[src/rtl/i2c_wr_seq_if.sv]
// Signal bundle between the single-byte I2C write controller and its
// requester / pad wrapper: request fields, status flags and open-drain enables.
interface i2c_wr_seq_if;
   logic       start;
   logic [6:0] addr;
   logic [7:0] wdata;
   logic       sda_in;
   logic       scl_oe;
   logic       sda_oe;
   logic       busy;
   logic       done;
   logic       ack_err;

   // Controller side: takes the request and the resolved SDA level, drives enables/status.
   modport master (
      input  start, addr, wdata, sda_in,
      output scl_oe, sda_oe, busy, done, ack_err
   );

   // Requester / pad side.
   modport slave (
      output start, addr, wdata, sda_in,
      input  scl_oe, sda_oe, busy, done, ack_err
   );
endinterface

[src/rtl/i2c_wr_seq.sv]
// Single-byte I2C write sequencer on the 100 MHz clock. A quarter-bit tick
// counter walks each bus slot through four quarters; the pad enables are
// registered and only move on tick edges or on the accept edge.
module i2c_wr_seq #(
   parameter int DIV = 250
) (
   input  logic         clk_100,
   input  logic         rst_n,
   i2c_wr_seq_if.master bus
);

   localparam int                CNT_W   = $clog2(DIV);
   localparam logic [CNT_W-1:0]  CNT_MAX = CNT_W'(DIV - 1);
   localparam logic [CNT_W-1:0]  CNT_ONE = CNT_W'(1);
   localparam logic [CNT_W-1:0]  CNT_ZRO = CNT_W'(0);

   typedef enum logic [2:0] {
      ST_IDLE  = 3'd0,
      ST_START = 3'd1,
      ST_ADDR  = 3'd2,
      ST_ACK1  = 3'd3,
      ST_DATA  = 3'd4,
      ST_ACK2  = 3'd5,
      ST_STOP  = 3'd6
   } state_t;

   state_t           state_q, state_d;
   logic [1:0]       qtr_q, qtr_d;
   logic [2:0]       bit_q, bit_d;
   logic [CNT_W-1:0] cnt_q, cnt_d;
   logic [7:0]       abyte_q, abyte_d;
   logic [7:0]       dbyte_q, dbyte_d;
   logic             scl_oe_q, scl_oe_d;
   logic             sda_oe_q, sda_oe_d;
   logic             busy_q, busy_d;
   logic             done_q, done_d;
   logic             ack_err_q, ack_err_d;
   logic             tick_s;
   logic             accept_s;
   logic             cur_bit_s;

   // Slot sequencing: accept, quarter tick counting, bit walking, ACK sampling.
   always_comb begin
      state_d   = state_q;
      qtr_d     = qtr_q;
      bit_d     = bit_q;
      cnt_d     = cnt_q;
      abyte_d   = abyte_q;
      dbyte_d   = dbyte_q;
      busy_d    = busy_q;
      done_d    = 1'b0;
      ack_err_d = ack_err_q;
      tick_s    = 1'b0;
      accept_s  = 1'b0;

      if (state_q == ST_IDLE) begin
         cnt_d = CNT_ZRO;
         if (bus.start) begin
            accept_s  = 1'b1;
            abyte_d   = {bus.addr, 1'b0};
            dbyte_d   = bus.wdata;
            ack_err_d = 1'b0;
            busy_d    = 1'b1;
            state_d   = ST_START;
            qtr_d     = 2'd0;
            bit_d     = 3'd7;
         end else begin
            accept_s = 1'b0;
         end
      end else if (cnt_q != CNT_MAX) begin
         cnt_d = cnt_q + CNT_ONE;
      end else begin
         tick_s = 1'b1;
         cnt_d  = CNT_ZRO;
         // The slave's answer is taken on the tick that ends Q2 (SCL high).
         if (((state_q == ST_ACK1) || (state_q == ST_ACK2)) && (qtr_q == 2'd2) && bus.sda_in) begin
            ack_err_d = 1'b1;
         end else begin
            ack_err_d = ack_err_d;
         end
         if (qtr_q != 2'd3) begin
            qtr_d = qtr_q + 2'd1;
         end else begin
            qtr_d = 2'd0;
            case (state_q)
               ST_START: begin
                  state_d = ST_ADDR;
                  bit_d   = 3'd7;
               end
               ST_ADDR: begin
                  if (bit_q == 3'd0) begin
                     state_d = ST_ACK1;
                  end else begin
                     bit_d = bit_q - 3'd1;
                  end
               end
               ST_ACK1: begin
                  // An address NACK skips the data byte entirely.
                  if (ack_err_q) begin
                     state_d = ST_STOP;
                  end else begin
                     state_d = ST_DATA;
                     bit_d   = 3'd7;
                  end
               end
               ST_DATA: begin
                  if (bit_q == 3'd0) begin
                     state_d = ST_ACK2;
                  end else begin
                     bit_d = bit_q - 3'd1;
                  end
               end
               ST_ACK2: begin
                  state_d = ST_STOP;
               end
               ST_STOP: begin
                  state_d = ST_IDLE;
                  done_d  = 1'b1;
                  busy_d  = 1'b0;
               end
               default: begin
                  state_d = ST_IDLE;
                  busy_d  = 1'b0;
               end
            endcase
         end
      end
   end

   // Pad enables for the quarter being entered; held between position changes.
   always_comb begin
      scl_oe_d  = scl_oe_q;
      sda_oe_d  = sda_oe_q;
      cur_bit_s = (state_d == ST_ADDR) ? abyte_d[bit_d] : dbyte_d[bit_d];
      if (tick_s || accept_s) begin
         case (state_d)
            ST_START: begin
               case (qtr_d)
                  2'd0:    begin scl_oe_d = 1'b0; sda_oe_d = 1'b0; end
                  2'd1:    begin scl_oe_d = 1'b0; sda_oe_d = 1'b1; end
                  default: begin scl_oe_d = 1'b1; sda_oe_d = 1'b1; end
               endcase
            end
            ST_ADDR, ST_DATA: begin
               case (qtr_d)
                  2'd0:    begin scl_oe_d = 1'b1; end
                  2'd1:    begin scl_oe_d = 1'b1; sda_oe_d = ~cur_bit_s; end
                  default: begin scl_oe_d = 1'b0; end
               endcase
            end
            ST_ACK1, ST_ACK2: begin
               case (qtr_d)
                  2'd0:    begin scl_oe_d = 1'b1; end
                  2'd1:    begin scl_oe_d = 1'b1; sda_oe_d = 1'b0; end
                  default: begin scl_oe_d = 1'b0; end
               endcase
            end
            ST_STOP: begin
               case (qtr_d)
                  2'd0:    begin scl_oe_d = 1'b1; end
                  2'd1:    begin scl_oe_d = 1'b1; sda_oe_d = 1'b1; end
                  2'd2:    begin scl_oe_d = 1'b0; sda_oe_d = 1'b1; end
                  default: begin scl_oe_d = 1'b0; sda_oe_d = 1'b0; end
               endcase
            end
            default: begin
               scl_oe_d = 1'b0;
               sda_oe_d = 1'b0;
            end
         endcase
      end else begin
         scl_oe_d = scl_oe_q;
         sda_oe_d = sda_oe_q;
      end
   end

   // State and output registers; reset releases the bus immediately.
   always_ff @(posedge clk_100 or negedge rst_n) begin
      if (!rst_n) begin
         state_q   <= ST_IDLE;
         qtr_q     <= 2'd0;
         bit_q     <= 3'd7;
         cnt_q     <= CNT_ZRO;
         abyte_q   <= 8'd0;
         dbyte_q   <= 8'd0;
         scl_oe_q  <= 1'b0;
         sda_oe_q  <= 1'b0;
         busy_q    <= 1'b0;
         done_q    <= 1'b0;
         ack_err_q <= 1'b0;
      end else begin
         state_q   <= state_d;
         qtr_q     <= qtr_d;
         bit_q     <= bit_d;
         cnt_q     <= cnt_d;
         abyte_q   <= abyte_d;
         dbyte_q   <= dbyte_d;
         scl_oe_q  <= scl_oe_d;
         sda_oe_q  <= sda_oe_d;
         busy_q    <= busy_d;
         done_q    <= done_d;
         ack_err_q <= ack_err_d;
      end
   end

   assign bus.scl_oe  = scl_oe_q;
   assign bus.sda_oe  = sda_oe_q;
   assign bus.busy    = busy_q;
   assign bus.done    = done_q;
   assign bus.ack_err = ack_err_q;

endmodule

[src/flat_wrapper.sv]
// flat-port wrapper written by rule: the top's interface ports become plain ports
module i2c_wr_seq_flat 
#(
   parameter int DIV = 250
)
  (clk_100, rst_n, bus_start, bus_addr, bus_wdata, bus_sda_in, bus_scl_oe, bus_sda_oe, bus_busy, bus_done, bus_ack_err);
  i2c_wr_seq_if bus_i ();
  input  logic clk_100;
  input  logic rst_n;
  input wire logic [$bits(bus_i.start)-1:0] bus_start;
  input wire logic [$bits(bus_i.addr)-1:0] bus_addr;
  input wire logic [$bits(bus_i.wdata)-1:0] bus_wdata;
  input wire logic [$bits(bus_i.sda_in)-1:0] bus_sda_in;
  output wire logic [$bits(bus_i.scl_oe)-1:0] bus_scl_oe;
  output wire logic [$bits(bus_i.sda_oe)-1:0] bus_sda_oe;
  output wire logic [$bits(bus_i.busy)-1:0] bus_busy;
  output wire logic [$bits(bus_i.done)-1:0] bus_done;
  output wire logic [$bits(bus_i.ack_err)-1:0] bus_ack_err;
  assign bus_i.start = bus_start;
  assign bus_i.addr = bus_addr;
  assign bus_i.wdata = bus_wdata;
  assign bus_i.sda_in = bus_sda_in;
  assign bus_scl_oe = bus_i.scl_oe;
  assign bus_sda_oe = bus_i.sda_oe;
  assign bus_busy = bus_i.busy;
  assign bus_done = bus_i.done;
  assign bus_ack_err = bus_i.ack_err;
  i2c_wr_seq #(.DIV(DIV)) u_core (.clk_100(clk_100), .rst_n(rst_n), .bus(bus_i));
endmodule
[config.mk]
export PLATFORM = asap7
export DESIGN_NAME = i2c_wr_seq_flat
export DESIGN_NICKNAME = d
export VERILOG_FILES = /design/src/rtl/i2c_wr_seq_if.sv /design/src/rtl/i2c_wr_seq.sv /design/src/flat_wrapper.sv
export SDC_FILE = /design/constraint.sdc
export NUM_CORES = 1
export LEC_CHECK = 0
export ABC_AREA = 1
export BUFFER_PORTS_ARGS = -buffer_cell BUFx2_ASAP7_75t_R
export CORE_AREA = 1 1 8.9 9.1
export CORNER = BC
export CTS_BUF_LIST = BUFx8_ASAP7_75t_R
export CTS_CLUSTER_DIAMETER = 8
export DETAILED_ROUTE_END_ITERATION = 7
export DIE_AREA = 0 0 9.9 10.1
export GPL_TIMING_DRIVEN = 0
export PLACE_DENSITY = 0.91
export RECOVER_POWER = 50
export SYNTH_ARGS = -nofsm -noshare
export SYNTH_HDL_FRONTEND = slang
export SYNTH_SLANG_ARGS = --single-unit
[constraint.sdc]
# times in ps, capacitances in fF
create_clock -name clk_100 -period 550 [get_ports clk_100]
set_input_delay 0 -clock clk_100 [delete_from_list [all_inputs] [get_ports clk_100]]
set_output_delay 0 -clock clk_100 [all_outputs]
set_load 5 [all_outputs]
Yosys cells after proc, flatten, opt, wreduce, memory -nomap -nowiden
Cells that the tools add are included.
{"block": "op_classes", "addsub": 3, "order_cmp": 1, "eq_ne": 24, "muxes": 55, "n_bitwise": 1, "reduce_logical": 18}
{"operator": "8-bit two-way mux", "count": 6}
{"operator": "3-bit two-way mux", "count": 12}
{"operator": "1-bit two-way mux", "count": 25}
{"operator": "3-bit equality test (second input constant)", "count": 6}
{"operator": "3-bit case mux with 5 select lines", "count": 1}
{"operator": "3-bit by 2-bit equality test with 1-bit output (second input constant)", "count": 4}
{"operator": "2-bit two-way mux", "count": 5}
{"operator": "2-bit by 1-bit != test with 1-bit output (second input constant)", "count": 5}
{"operator": "2-bit OR reduction", "count": 5}
{"operator": "5-bit OR reduction", "count": 2}
{"operator": "3-bit case mux with 3 select lines", "count": 1}
{"operator": "8-bit by 1-bit adder with 8-bit output (second input constant)", "count": 1}
{"operator": "8-bit != test (second input constant)", "count": 1}
{"operator": "4-bit AND reduction", "count": 2}
{"operator": "1-bit binary-select mux with 3-bit select", "count": 2}
{"operator": "3-bit by 1-bit equality test with 1-bit output (second input constant)", "count": 2}
{"operator": "3-bit logical NOT", "count": 2}
{"operator": "2-bit != test (second input constant)", "count": 3}
{"operator": "2-bit equality test (second input constant)", "count": 2}
{"operator": "3-bit by 4-bit less-than comparator with 1-bit output (second input constant)", "count": 1}
{"operator": "1-bit case mux with 2 select lines", "count": 2}
{"operator": "1-bit case mux with 4 select lines", "count": 1}
{"operator": "3-bit AND reduction", "count": 1}
{"operator": "3-bit by 1-bit subtractor with 3-bit output (second input constant)", "count": 1}
{"operator": "7 further kinds", "count": 9}
{"block": "totals", "ff_bits": 37, "input_bits": 19, "output_inout_bits": 5, "word_cells": 113}

Longest topological paths before layout
Gate-level depths: netlist (run 1).
{"block": "depth", "word_depth": 12, "ltp_mapped": 15, "depth_no_buf": 14}

Worst setup path before layout (run 1)
OpenSTA, ideal clock, no wires.
{"block": "synth_timing", "path_type": "flip-flop to flip-flop", "startpoint": "register u_core.state_q[2]", "endpoint": "register u_core.sda_oe_q (netlist: u_core.bus.sda_oe)", "setup_ps": 15.0, "t_arrival_ps": 240.5, "t_required_ps": 535.0, "setup_slack_ps": 294.6, "path_stages_with_launch": 14, "n_path_buf": 0, "period_less_slack_ps": 255.4, "path_cell_list": "DFFASRHQNx1 -> INVx1 -> NOR2x1 -> INVx1 -> NAND2x2 -> NAND2x2 -> NOR2x2 -> OAI21x1 -> NAND2x2 -> NAND2x1 -> AOI21x1 -> OAI21x1 -> AOI21x1 -> AOI21x1"}
{"block": "synth_via", "elab_chain_cells": 12, "elab_cells_between_ends": 50, "classes_between": "eq/ne (16); mux (25); bitwise (1); reduce/logical (8)"}
{"element": "start, declared", "line_no": "i2c_wr_seq.sv:27", "text": "state_t state_q, state_d;"}
{"element": "start signal, assigned", "line_no": "i2c_wr_seq.sv:192", "text": "state_q <= state_d;"}
{"element": "3-bit by 2-bit equality test with 1-bit output or 3-bit equality test (tied branches)", "line_no": "i2c_wr_seq.sv:85", "text": "case (state_q)"}
{"element": "2-bit OR reduction (no source line)"}
{"element": "3-bit case mux with 3 select lines", "line_no": "i2c_wr_seq.sv:85"}
{"element": "3-bit two-way mux", "line_no": "i2c_wr_seq.sv:81", "text": "if (qtr_q != 2'd3) begin"}
{"element": "3-bit two-way mux", "line_no": "i2c_wr_seq.sv:70", "text": "end else if (cnt_q != CNT_MAX) begin"}
{"element": "3-bit two-way mux (*)", "line_no": "i2c_wr_seq.sv:56", "text": "if (state_q == ST_IDLE) begin"}
{"element": "via u_core.bit_d[0]", "line_no": "i2c_wr_seq.sv:29", "text": "logic [2:0] bit_q, bit_d;"}
{"element": "1-bit binary-select mux with 3-bit select", "line_no": "i2c_wr_seq.sv:134", "text": "cur_bit_s = (state_d == ST_ADDR) ? abyte_d[bit_d] : dbyte_d[bit_d];"}
{"element": "1-bit two-way mux (implied by the code)", "line_no": "i2c_wr_seq.sv:134"}
{"element": "1-bit two-way mux (*)", "line_no": "i2c_wr_seq.sv:134"}
{"element": "1-bit NOT (*)", "line_no": "i2c_wr_seq.sv:147", "text": "2'd1: begin scl_oe_d = 1'b1; sda_oe_d = ~cur_bit_s; end"}
{"element": "1-bit two-way mux (*)", "line_no": "i2c_wr_seq.sv:145", "text": "case (qtr_d)"}
{"element": "1-bit case mux with 4 select lines (*)", "line_no": "i2c_wr_seq.sv:136", "text": "case (state_d)"}
{"element": "end signal, assigned", "line_no": "i2c_wr_seq.sv:199", "text": "sda_oe_q <= sda_oe_d;"}
{"element": "end, declared", "line_no": "i2c_wr_seq.sv:34", "text": "logic sda_oe_q, sda_oe_d;"}
Mark *: on every way through the listed nets, which the timed path passes. The rest lies on a longest branch. The select of a mux whose other input is x is not followed.
A chain may end at the register's enable or synchronous reset.

Worst setup path in the final report (run 1)
Ends and elaborated chain as after synthesis.

==> impl_metrics.xml, run 1 <==
<?xml version="1.0" encoding="UTF-8"?>
<metrics>
  <group name="critical_path">
    <metric name="critPathLaunchType" unit="">flip-flop</metric>
    <metric name="worstReg2RegStart" unit="">u_core.state_q[2]</metric>
    <metric name="cpPeakStageDelay" unit="ps">56</metric>
    <metric name="reg2reg_depth" unit="">13</metric>
    <metric name="criticalPathCategory" unit="">reg -&gt; reg</metric>
    <metric name="critical_path.reg2reg.endpoint" unit="">u_core.bus.sda_oe</metric>
    <metric name="cp-end-kind" unit="">flip-flop</metric>
    <metric name="timing.critical_path.slowest_stage_cell" unit="">DFFASRHQNx1</metric>
    <metric name="endpoint" unit="">u_core.bus.sda_oe</metric>
    <metric name="timing.critical_path.from" unit="">u_core.state_q[2]</metric>
    <metric name="cell_breakdown_of_the_critical_path" unit="">INVx1 -&gt; NOR2x1 -&gt; INVx1 -&gt; NAND2x2 -&gt; NAND2x2 -&gt; NOR2x2 -&gt; OAI21x1 -&gt; NAND2x2 -&gt; NAND2x1 -&gt; AOI21x1 -&gt; OAI21x1 -&gt; AOI21x1 -&gt; AOI21x1</metric>
    <metric name="register_to_register_path_setup_slack" unit="ps">270</metric>
    <metric name="worst-endpoint-arrival" unit="ps">303</metric>
    <metric name="crit_required" unit="ps">573</metric>
    <metric name="critical_path_peak_fanout" unit="">7</metric>
  </group>
  <group name="route">
    <metric name="final_antenna_net_count" unit="">0</metric>
    <metric name="drtPass1Iterations" unit="">3</metric>
    <metric name="route.detailed.wl_per_inst" unit="µm">1.41</metric>
    <metric name="vias_per_instance" unit="">5.94</metric>
    <metric name="num_vias" unit="">2603</metric>
    <metric name="wirelength" unit="µm">619</metric>
    <metric name="drcViolationCount" unit="">0</metric>
    <metric name="initialDrtViolationCount" unit="">43</metric>
  </group>
  <group name="grt">
    <metric name="grt.total_usage" unit="%">8.33</metric>
    <metric name="grt_pass1_vias" unit="">2586</metric>
    <metric name="grt_max_degree" unit="">31</metric>
    <metric name="grt-ovfl-total" unit="">0</metric>
    <metric name="grt_first_pass_wirelength" unit="mm">1.08</metric>
  </group>
  <group name="floorplanning">
    <metric name="die_y" unit="µm">10.1</metric>
    <metric name="io_pins" unit="">24</metric>
    <metric name="die_w" unit="µm">9.90</metric>
    <metric name="floorplan.initialDensity" unit="%">58.9</metric>
    <metric name="overall_die_area" unit="µm²">100</metric>
    <metric name="rows" unit="">29</metric>
    <metric name="core-area" unit="µm²">61.3</metric>
  </group>
  <group name="clock_tree">
    <metric name="clock-root-buffer" unit="">BUFx8</metric>
    <metric name="cts_post_setup_buffers_inserted" unit="">0</metric>
    <metric name="cts-root-to-sink-buffers" unit="">2</metric>
    <metric name="ctsHoldBuffers" unit="">25</metric>
    <metric name="htree_num_levels" unit="">2</metric>
    <metric name="cts_num_sinks" unit="">37</metric>
    <metric name="cts_tree" unit="">done</metric>
    <metric name="tritoncts.num_buffers" unit="">5</metric>
    <metric name="post_cts.resized_instances" unit="">0</metric>
    <metric name="clk_transition_reported_paths" unit="ps">12</metric>
    <metric name="clkLatencyLatePin" unit="ps">36</metric>
  </group>
  <group name="timing">
    <metric name="fin_tns_setup" unit="ps">0</metric>
    <metric name="endpoints_failing_setup" unit="">0</metric>
    <metric name="finalHoldViolCount" unit="">0</metric>
    <metric name="post-route-period-util" unit="%">51.0</metric>
    <metric name="whs" unit="ps">0.177</metric>
    <metric name="maxSlewViolCount" unit="">0</metric>
    <metric name="max_clock_freq" unit="GHz">3.57</metric>
    <metric name="timing.slew.headroom" unit="%">66.1</metric>
    <metric name="worst_clock_skew" unit="ps">1.66</metric>
    <metric name="grt_setup_unrepaired" unit="">false</metric>
    <metric name="fin_crit" unit="ps">280</metric>
    <metric name="worst_pin_slew" unit="ps">109</metric>
  </group>
  <group name="yosys">
    <metric name="netlist_top_cells_area" unit="">DFFASRHQNx1, AOI21x1, AO21x1</metric>
    <metric name="ys_seq_area_share" unit="%">38.8</metric>
    <metric name="netlist.area_leader.share" unit="%">38.8</metric>
    <metric name="syn-cell-area" unit="µm²">36.1</metric>
    <metric name="cell_count_after_synthesis" unit="">289</metric>
    <metric name="netlist-cell-type-count" unit="">29</metric>
    <metric name="ys_ff_latch" unit="">37</metric>
    <metric name="synth_area_per_cell" unit="µm²">0.125</metric>
    <metric name="synth.yosys.warnings" unit="">1</metric>
    <metric name="synth_largest_area_cell" unit="">DFFASRHQNx1</metric>
  </group>
  <group name="placement">
    <metric name="finalWeightedCongestion" unit="">0.568</metric>
    <metric name="dp_hpwl" unit="µm">458</metric>
    <metric name="buffer_ports.inserted" unit="">23</metric>
  </group>
  <group name="cells_and_area">
    <metric name="synthToLayoutAreaGrowth" unit="%">21.8</metric>
    <metric name="drive_gt1_share" unit="%">29.2</metric>
    <metric name="n_diodes" unit="">0</metric>
    <metric name="nets" unit="">399</metric>
  </group>
  <group name="worst_hold_path">
    <metric name="timing.hold.worst.class" unit="">in -&gt; reg</metric>
  </group>
  <group name="run">
    <metric name="max-cap-violations" unit="">0</metric>
  </group>
  <group name="power_and_ir_drop">
    <metric name="power_per_cell_area" unit="nW/µm²">3920</metric>
    <metric name="leakagePower" unit="nW">26.7</metric>
    <metric name="irDropWorstVdd" unit="mV">1.08</metric>
  </group>
  <group name="run_status">
    <metric name="status" unit="">finished, final reports clean</metric>
  </group>
</metrics>
-- critical path, delay by kind of cell (launching register included) --
family / cells / cell delay [ps]
AOI/OAI and AO/OA: 5 / 73
buffers and inverters: 2 / 46
DFF: 1 / 56
and+or+nand+nor: 6 / 87
-- metal layers --
layer / wire length [µm] / part of all wire, % / GRT usage (%) / vias to the layer above
M7: 0 / 0 / 0 / -
M2: 221 / 36 / 16.5 / 1427
M1: - / - / - / 1050
M6: 0 / 0 / 0 / 0
M3: 336 / 54 / 18.9 / 107
M4: 44 / 7.1 / 2.27 / 19
M5: 16 / 2.6 / 2.67 / 0
-- cells in the mapped netlist (all sizes together) --
library cell / count
AO22: 1
NOR3: 1
OA21: 15
AO21: 28
OR4: 1
XOR2: 3
AOI21: 26
AND2: 12
AOI22: 1
NAND3: 3
TIEHI: 1
OAI21: 14
BUF: 11
AND5: 1
INV: 61
DFFASRHQN: 37
AND3: 14
NOR2: 25
AND4: 2
NAND2: 30
OR2: 2
-- worst min-delay path by stage --
stage               slack, ps         start  cells after the start           endpoint
CTS                       0.1   bus_addr[2]                      5  u_core.abyte_q[3]
floorplan                 -26         rst_n                      0    u_core.bit_q[0]
global route              0.2   bus_addr[2]                      5  u_core.abyte_q[3]
detailed placement         18   bus_addr[5]                      2  u_core.abyte_q[6]
global placement           18   bus_addr[3]                      2  u_core.abyte_q[4]
finish                    0.2  bus_wdata[5]                      5  u_core.dbyte_q[5]
-- cell type report --
cell class,instances,area [µm²]
Multi-Input combinational cell,179,18.3
Clock inverter,1,0.0437
Tap cell,58,1.69
Timing Repair Buffer,48,3.50
Fill cell,282,17.3
Inverter,61,2.77
Sequential cell,37,14.0
Tie cell,37,1.62
Buffer,11,1.01
Clock buffer,6,1.05
-- metrics by stage --
| stage | cells | worst slack, ps | area, µm² | total power, mW | util, % |
|---|---|---|---|---|---|
| 2_1_floorplan | 325 | 295 | 37.7 | 0.0812 | - |
| 3_3_place_gp | 406 | 280 | 41.1 | 0.0864 | 67.0 |
| 3_5_place_dp | 406 | 277 | 41.1 | 0.0864 | 67.0 |
| 4_1_cts | 438 | 272 | 44.0 | 0.173 | 71.7 |
| 5_1_grt | 438 | 259 | 44.0 | 0.177 | 71.7 |
| 6_report | 438 | 270 | 44.0 | 0.172 | 71.7 |
-- placed cells by master, fill, tap and decap left out --
master / synthesis / final
INVx3: 1 / 1
AND5x1: 1 / 1
BUFx8: 0 / 6
NAND3x1: 3 / 3
OR4x1: 1 / 1
DFFASRHQNx1: 37 / 37
NOR2x1: 21 / 21
NOR2x2: 4 / 4
BUFx4f: 2 / 2
OAI21x1: 14 / 14
INVx1: 55 / 56
BUFx2: 5 / 53
INVx2: 5 / 5
NAND2x1: 25 / 25
TIEHIx1: 1 / 37
NOR3x1: 1 / 1
AO21x1: 28 / 28
AOI22x1: 1 / 1
AO22x1: 1 / 1
AND3x1: 14 / 14
XOR2x2: 2 / 2
NAND2x2: 5 / 5
AOI21x1: 26 / 26
BUFx6f: 1 / 1
XOR2x1: 1 / 1
OA21x2: 15 / 15
AND4x1: 2 / 2
BUFx3: 3 / 3
OR2x2: 2 / 2
AND2x2: 12 / 12
-- power by group --
group          internal (mW)  total [mW]  switching (mW)
Clock                 0.0497      0.0838          0.0341
Sequential            0.0759      0.0759               0
Combinational        0.00540      0.0125         0.00711
Total                  0.131       0.172          0.0412
-- registers in the layout, summed over array words and instances (netlist names) --
register	flops
u_core.abyte_q	8
u_core.cnt_q	8
u_core.dbyte_q	8
u_core.bit_q	3
u_core.state_q	3
u_core.qtr_q	2
u_core.bus.ack_err	1
u_core.bus.busy	1
u_core.bus.done	1
u_core.bus.scl_oe	1
u_core.bus.sda_oe	1
-- cells by family (layout without fill, tap and decap cells) --
group,Yosys count,count (layout),share of synthesized area [%]
flip-flops,37,37,38.8
XOR/XNOR,3,3,1.37
AND/OR/NAND/NOR,91,91,24.5
buffers and inverters,72,127,10.5
other,1,37,0.121
AO/OA/AOI/OAI,85,85,24.7
Power figures use the tool's default switching activity.
==> inputs of run 2 (changes only) <==
CORE_AREA = 1 1 9.2 9.4   (was 1 1 8.9 9.1)
DIE_AREA = 0 0 10.2 10.4   (was 0 0 9.9 10.1)
PLACE_DENSITY = 0.89   (was 0.91)
clock period = 235 ps   (was 550 ps; I/O delays follow)
==> run 2 against run 1 <==
The flow now finishes with violations (negative setup slack). Final area rose by 6.0%. Utilization fell by 1.2 points. Die area rose by 6.1%. Clock skew rose by 0.14 ps. Clock power rose by 130%. First-iteration DRC count rose by 16%. Sequential share of layout area fell by 1.8 points. Critical endpoint unchanged.
==> impl_metrics.xml, run 2 (synthesized netlist as in run 1, its figures left out) <==
<?xml version="1.0" encoding="UTF-8"?>
<metrics>
  <group name="cells_and_area">
    <metric name="layout.cells.most_common_list" unit="">BUFx2, INVx1, DFFASRHQNx1, TIEHIx1</metric>
    <metric name="synthToLayoutAreaGrowth" unit="%">29.1</metric>
    <metric name="area_taken_by_flip_flops_and_latches" unit="µm²">14.0</metric>
    <metric name="drive_gt1_share" unit="%">36.6</metric>
    <metric name="layout_commonest_cell" unit="">BUFx2</metric>
    <metric name="filler_cell_count" unit="">312</metric>
    <metric name="finalCoreUtilization" unit="%">70.6</metric>
    <metric name="n_diodes" unit="">0</metric>
    <metric name="area_of_the_multi_input_gates" unit="µm²">18.7</metric>
    <metric name="nets" unit="">421</metric>
    <metric name="top_regs" unit="">u_core.abyte_q (8), u_core.cnt_q (8), u_core.dbyte_q (8)</metric>
  </group>
  <group name="route">
    <metric name="detail_route.wirelength.m2" unit="µm">230</metric>
    <metric name="num_vias" unit="">2771</metric>
    <metric name="initialDrtViolationCount" unit="">50</metric>
    <metric name="drtPass1Iterations" unit="">2</metric>
    <metric name="route.m4.wl" unit="µm">54</metric>
    <metric name="route.detailed.wl_per_inst" unit="µm">1.48</metric>
    <metric name="wirelength" unit="µm">684</metric>
    <metric name="drcViolationCount" unit="">0</metric>
    <metric name="route.m3.wl" unit="µm">382</metric>
    <metric name="routed.top_layer" unit="">M5</metric>
    <metric name="final_antenna_net_count" unit="">0</metric>
    <metric name="vias_per_instance" unit="">6.00</metric>
  </group>
  <group name="timing">
    <metric name="worst_pin_slew" unit="ps">127</metric>
    <metric name="endpoints_failing_setup" unit="">2</metric>
    <metric name="worst_clock_skew" unit="ps">1.80</metric>
    <metric name="timing.slew.headroom" unit="%">60.3</metric>
    <metric name="maxSlewViolCount" unit="">0</metric>
    <metric name="post-route-period-util" unit="%">107</metric>
    <metric name="finalHoldViolCount" unit="">0</metric>
    <metric name="grt_setup_unrepaired" unit="">true</metric>
    <metric name="fin_crit" unit="ps">250</metric>
    <metric name="final.setup.worst_slack" unit="ps">-15.4</metric>
    <metric name="max_clock_freq" unit="GHz">3.99</metric>
  </group>
  <group name="floorplanning">
    <metric name="io_pins" unit="">24</metric>
    <metric name="overall_die_area" unit="µm²">106</metric>
    <metric name="rows" unit="">30</metric>
    <metric name="floorplan.initialDensity" unit="%">54.7</metric>
    <metric name="die_w" unit="µm">10.2</metric>
    <metric name="die_y" unit="µm">10.4</metric>
    <metric name="core-area" unit="µm²">66.0</metric>
  </group>
  <group name="placement">
    <metric name="dp_slack" unit="ps">-27.3</metric>
    <metric name="dp_hpwl" unit="µm">447</metric>
    <metric name="buffer_ports.inserted" unit="">23</metric>
    <metric name="finalWeightedCongestion" unit="">0.555</metric>
  </group>
  <group name="run">
    <metric name="max-cap-violations" unit="">0</metric>
  </group>
  <group name="critical_path">
    <metric name="crit_required" unit="ps">258</metric>
    <metric name="timing.critical_path.from" unit="">u_core.state_q[2]</metric>
    <metric name="criticalPathCategory" unit="">reg -&gt; reg</metric>
    <metric name="worst-endpoint-arrival" unit="ps">274</metric>
    <metric name="critical_path_peak_fanout" unit="">10</metric>
    <metric name="critPathLaunchType" unit="">flip-flop</metric>
    <metric name="worstReg2RegStart" unit="">u_core.state_q[2]</metric>
    <metric name="cp-end-kind" unit="">flip-flop</metric>
  </group>
  <group name="worst_hold_path">
    <metric name="hp-start" unit="">bus_addr[2]</metric>
    <metric name="timing.hold.worst.class" unit="">in -&gt; reg</metric>
  </group>
  <group name="clock_tree">
    <metric name="clock-root-buffer" unit="">BUFx8</metric>
    <metric name="clk_transition_reported_paths" unit="ps">12</metric>
    <metric name="clkLatencyLatePin" unit="ps">36</metric>
    <metric name="cts_num_sinks" unit="">37</metric>
    <metric name="cts_tree" unit="">done</metric>
    <metric name="tritoncts.num_buffers" unit="">5</metric>
    <metric name="cts-root-to-sink-buffers" unit="">2</metric>
    <metric name="htree_num_levels" unit="">2</metric>
  </group>
  <group name="run_status">
    <metric name="violated_checks" unit="">negative setup slack</metric>
    <metric name="status" unit="">finished, violations left</metric>
  </group>
  <group name="grt">
    <metric name="grt_pass1_vias" unit="">2799</metric>
    <metric name="grt_max_degree" unit="">37</metric>
    <metric name="grt-ovfl-total" unit="">0</metric>
    <metric name="grt_first_pass_wirelength" unit="mm">1.16</metric>
    <metric name="grt.total_usage" unit="%">8.36</metric>
  </group>
  <group name="power_and_ir_drop">
    <metric name="leakagePower" unit="nW">30.8</metric>
    <metric name="irDropWorstVdd" unit="mV">2.80</metric>
    <metric name="power_per_cell_area" unit="nW/µm²">8630</metric>
  </group>
</metrics>
[run 2: cell count changes in the layout (fill, tap and decap cells not counted), sizes merged]
cell  change
BUF      +22
[run 2: final timing paths]
check,endpoint,slack (ps),depth (start not counted)
min in group asynchronous,u_core.abyte_q[4],5,3
max,u_core.bus.sda_oe,-15,11
min reg2reg,u_core.bus.busy,39,1
max in group asynchronous,u_core.abyte_q[6],177,4
max reg2reg,u_core.bus.sda_oe,-15,11
min,u_core.abyte_q[3],0.2,5
[run 2: layout make-up]
type                            instances  area share, %
Timing Repair Buffer                   70           11.7
Clock inverter                          1         0.0938
Sequential cell                        37           30.1
Clock buffer                            6           2.25
Tap cell                               60           3.75
Tie cell                               37           3.47
Multi-Input combinational cell        179           40.1
Buffer                                 11           2.31
Inverter                               61           6.22
[run 2: critical path: stages, from the launching register on]
cell         delay [ps]
DFFASRHQNx1          55
AND3x2               24
BUFx6f               16
NAND2x1              23
BUFx3                29
OA21x2               22
AOI21x1               9
OAI21x1              14
NAND2x1              10
AOI21x1              11
AOI21x1              10
AOI21x1              10
[run 2: metrics by stage]
stage / setup TNS, ps / cells / hold WS, ps / cell area [µm²] / power [mW]
finish: -24.6 / 462 / 0.248 / 46.6 / 0.402
global route: -34.8 / 462 / 0.281 / 46.6 / 0.410
CTS: -14.1 / 457 / 0.177 / 46.1 / 0.402
detailed placement: -39.6 / 408 / 18.2 / 41.3 / 0.202
global placement: -33.3 / 408 / 18.3 / 41.3 / 0.202
floorplan: -11.7 / 325 / -25.8 / 37.8 / 0.190
[run 2: power breakdown]
| group | internal (mW) | switching, mW |
|---|---|---|
| registers | 0.178 | 0 |
| logic | 0.0121 | 0.0166 |
| clock network | 0.116 | 0.0792 |
| total | 0.306 | 0.0958 |
[run 2: metal layers]
metal  up-vias  GRT usage (%)
M6           0              0
M7           -              0
M5           0           1.57
M2        1503           17.1
M1        1094              -
M4          14           2.36
M3         160           19.2
[run 2: what timing repair did]
action                     in CTS  in global routing
hold buffers                   23                  0
hold endpoints to repair       49                  0
setup endpoints to repair       2                  2
pin swaps                      13                  9
setup buffers                  19                  5
gates resized for setup        12                  3
==> inputs of run 3 (changes only) <==
REMOVE_ABC_BUFFERS = 1   (was default)
==> run 3 against run 2 <==
The flow finishes with violations (negative hold slack, negative setup slack). Clock skew is 0.62 ps higher. Utilization is 0.79 points lower. Clock power is 12% higher. Cell count is 1.5% lower. Critical path type unchanged.
==> impl_metrics.xml, run 3 (synthesized netlist as in run 1, its figures left out) <==
<?xml version="1.0" encoding="UTF-8"?>
<metrics>
  <group name="clock_tree">
    <metric name="cts_num_sinks" unit="">37</metric>
    <metric name="clock-root-buffer" unit="">BUFx8</metric>
    <metric name="cts-root-to-sink-buffers" unit="">2</metric>
    <metric name="cts_tree" unit="">done</metric>
    <metric name="htree_num_levels" unit="">2</metric>
    <metric name="clkLatencyLatePin" unit="ps">37</metric>
    <metric name="tritoncts.num_buffers" unit="">5</metric>
    <metric name="clk_transition_reported_paths" unit="ps">12</metric>
  </group>
  <group name="timing">
    <metric name="final.setup.worst_slack" unit="ps">-23.7</metric>
    <metric name="fin_crit" unit="ps">259</metric>
    <metric name="finalHoldViolCount" unit="">2</metric>
    <metric name="worst_clock_skew" unit="ps">2.42</metric>
    <metric name="timing.slew.headroom" unit="%">60.2</metric>
    <metric name="whs" unit="ps">-0.118</metric>
    <metric name="max_clock_freq" unit="GHz">3.87</metric>
    <metric name="post-route-period-util" unit="%">110</metric>
    <metric name="maxSlewViolCount" unit="">0</metric>
    <metric name="grt_setup_unrepaired" unit="">true</metric>
    <metric name="endpoints_failing_setup" unit="">2</metric>
    <metric name="worst_pin_slew" unit="ps">127</metric>
  </group>
  <group name="cells_and_area">
    <metric name="finish.cell_count_without_fillers" unit="">455</metric>
    <metric name="final_cell_area" unit="µm²">46.1</metric>
    <metric name="synthToLayoutAreaGrowth" unit="%">27.6</metric>
    <metric name="top_regs" unit="">u_core.abyte_q (8), u_core.cnt_q (8), u_core.dbyte_q (8)</metric>
    <metric name="nets" unit="">413</metric>
    <metric name="n_diodes" unit="">0</metric>
    <metric name="finalCoreUtilization" unit="%">69.8</metric>
    <metric name="layout.cells.most_common_list" unit="">BUFx2, INVx1, DFFASRHQNx1, TIEHIx1, AOI21x1</metric>
    <metric name="drive_gt1_share" unit="%">35.7</metric>
    <metric name="layout_commonest_cell" unit="">BUFx2</metric>
  </group>
  <group name="run">
    <metric name="max-cap-violations" unit="">0</metric>
  </group>
  <group name="route">
    <metric name="route.detailed.wl_per_inst" unit="µm">1.54</metric>
    <metric name="drcViolationCount" unit="">0</metric>
    <metric name="num_vias" unit="">2694</metric>
    <metric name="initialDrtViolationCount" unit="">40</metric>
    <metric name="final_antenna_net_count" unit="">0</metric>
    <metric name="vias_per_instance" unit="">5.92</metric>
    <metric name="drtPass1Iterations" unit="">4</metric>
    <metric name="wirelength" unit="µm">699</metric>
  </group>
  <group name="grt">
    <metric name="busiest_layer" unit="">M3</metric>
    <metric name="groute.layer.m3.usage" unit="%">19.3</metric>
    <metric name="grtUsagem4" unit="%">2.83</metric>
    <metric name="groute.layer.m2.usage" unit="%">17.3</metric>
    <metric name="grt_pass1_vias" unit="">2647</metric>
    <metric name="grt-ovfl-total" unit="">0</metric>
    <metric name="grt.total_usage" unit="%">8.63</metric>
    <metric name="grt_first_pass_wirelength" unit="mm">1.17</metric>
    <metric name="grt_max_degree" unit="">37</metric>
  </group>
  <group name="critical_path">
    <metric name="cp-end-kind" unit="">flip-flop</metric>
    <metric name="criticalPathCategory" unit="">reg -&gt; reg</metric>
    <metric name="critPathLaunchType" unit="">flip-flop</metric>
    <metric name="critical_path_peak_fanout" unit="">5</metric>
    <metric name="crit_required" unit="ps">258</metric>
    <metric name="worst-endpoint-arrival" unit="ps">281</metric>
  </group>
  <group name="power_and_ir_drop">
    <metric name="power_per_cell_area" unit="nW/µm²">9290</metric>
    <metric name="p_total" unit="mW">0.428</metric>
    <metric name="leakagePower" unit="nW">29.9</metric>
    <metric name="irDropWorstVdd" unit="mV">2.88</metric>
  </group>
  <group name="run_status">
    <metric name="violated_checks" unit="">negative hold slack, negative setup slack</metric>
    <metric name="status" unit="">finished, violations left</metric>
  </group>
  <group name="placement">
    <metric name="detailed_place.area" unit="µm²">40.1</metric>
    <metric name="buffer_ports.inserted" unit="">23</metric>
    <metric name="dp_hpwl" unit="µm">448</metric>
    <metric name="finalWeightedCongestion" unit="">0.555</metric>
    <metric name="number_of_cells_after_detailed_placement" unit="">397</metric>
  </group>
  <group name="floorplanning">
    <metric name="floorplan.initialDensity" unit="%">54.7</metric>
    <metric name="die_w" unit="µm">10.2</metric>
    <metric name="rows" unit="">30</metric>
    <metric name="io_pins" unit="">24</metric>
    <metric name="die_y" unit="µm">10.4</metric>
    <metric name="core-area" unit="µm²">66.0</metric>
    <metric name="overall_die_area" unit="µm²">106</metric>
  </group>
  <group name="worst_hold_path">
    <metric name="timing.hold.worst.class" unit="">in -&gt; reg</metric>
  </group>
</metrics>
## run 3: metrics by stage
| stage | setup slack, ps | TNS (ps) |
|---|---|---|
| 2_1_floorplan | -66.9 | -157 |
| 4_1_cts | -18.5 | -27.5 |
| 6_report | -23.7 | -36.5 |
| 3_5_place_dp | -104 | -695 |
| 5_1_grt | -27.4 | -45.5 |
| 3_3_place_gp | -100 | -677 |
## run 3: worst max-delay path: stages (launching register included)
cell and delay, ps:
DFFASRHQNx1 59, XOR2x1 28, NAND2x2 18, BUFx6f 15, INVx1 8, AO21x1 20
OAI21x1 12, AOI21x1 15, BUFx3 20, OAI21x1 6, NAND2x1 9, AOI21x1 10
AOI21x1 10, AOI21x1 10
## run 3: final timing paths
check / from / to / slack, ps / cells after the start
worst max-delay path: u_core.state_q[2] / u_core.bus.sda_oe / -24 / 13
worst min-delay path: bus_wdata[0] / u_core.dbyte_q[0] / -0.1 / 5
worst max register to register: u_core.state_q[2] / u_core.bus.sda_oe / -24 / 13
worst min register to register: u_core.bus.busy / u_core.bus.busy / 38 / 1
max in group asynchronous: rst_n / u_core.qtr_q[0] / 175 / 4
min in group asynchronous: rst_n / u_core.bus.done / 9 / 3
## run 3: metal layers
layer / up-vias / wire [µm] / part of all wire (%)
M1: 1080 / - / -
M2: 1465 / 236 / 34
M3: 129 / 384 / 55
M4: 20 / 62 / 8.9
M5: 0 / 16 / 2.3
M6: 0 / 0 / 0
M7: - / 0 / 0
## run 3: final cells by class
type | instances | area [µm²]
clock buffers | 7 | 1.22
clock inverters | 1 | 0.0583
fillers | 323 | 20.0
inverters | 61 | 2.86
multi-input cells | 180 | 18.8
flip-flops and latches | 37 | 14.0
well taps | 60 | 1.75
tie cells | 37 | 1.62
repair buffers | 72 | 5.79
## run 3: report_power, final
group / switching [mW] / internal [mW] / total, mW
Sequential: 0 / 0.178 / 0.178
Combinational: 0.0174 / 0.0135 / 0.0309
Clock: 0.0839 / 0.136 / 0.219
Total: 0.101 / 0.327 / 0.428
## run 3: repair_timing
action | in CTS | in global routing
pin swaps | 16 | 5
gates resized for setup | 14 | 2
setup buffers | 17 | 4
endpoints found under the hold margin | 49 | 1
hold buffers | 27 | 1
setup endpoints to repair | 25 | 2
gates cloned | 1 | 0
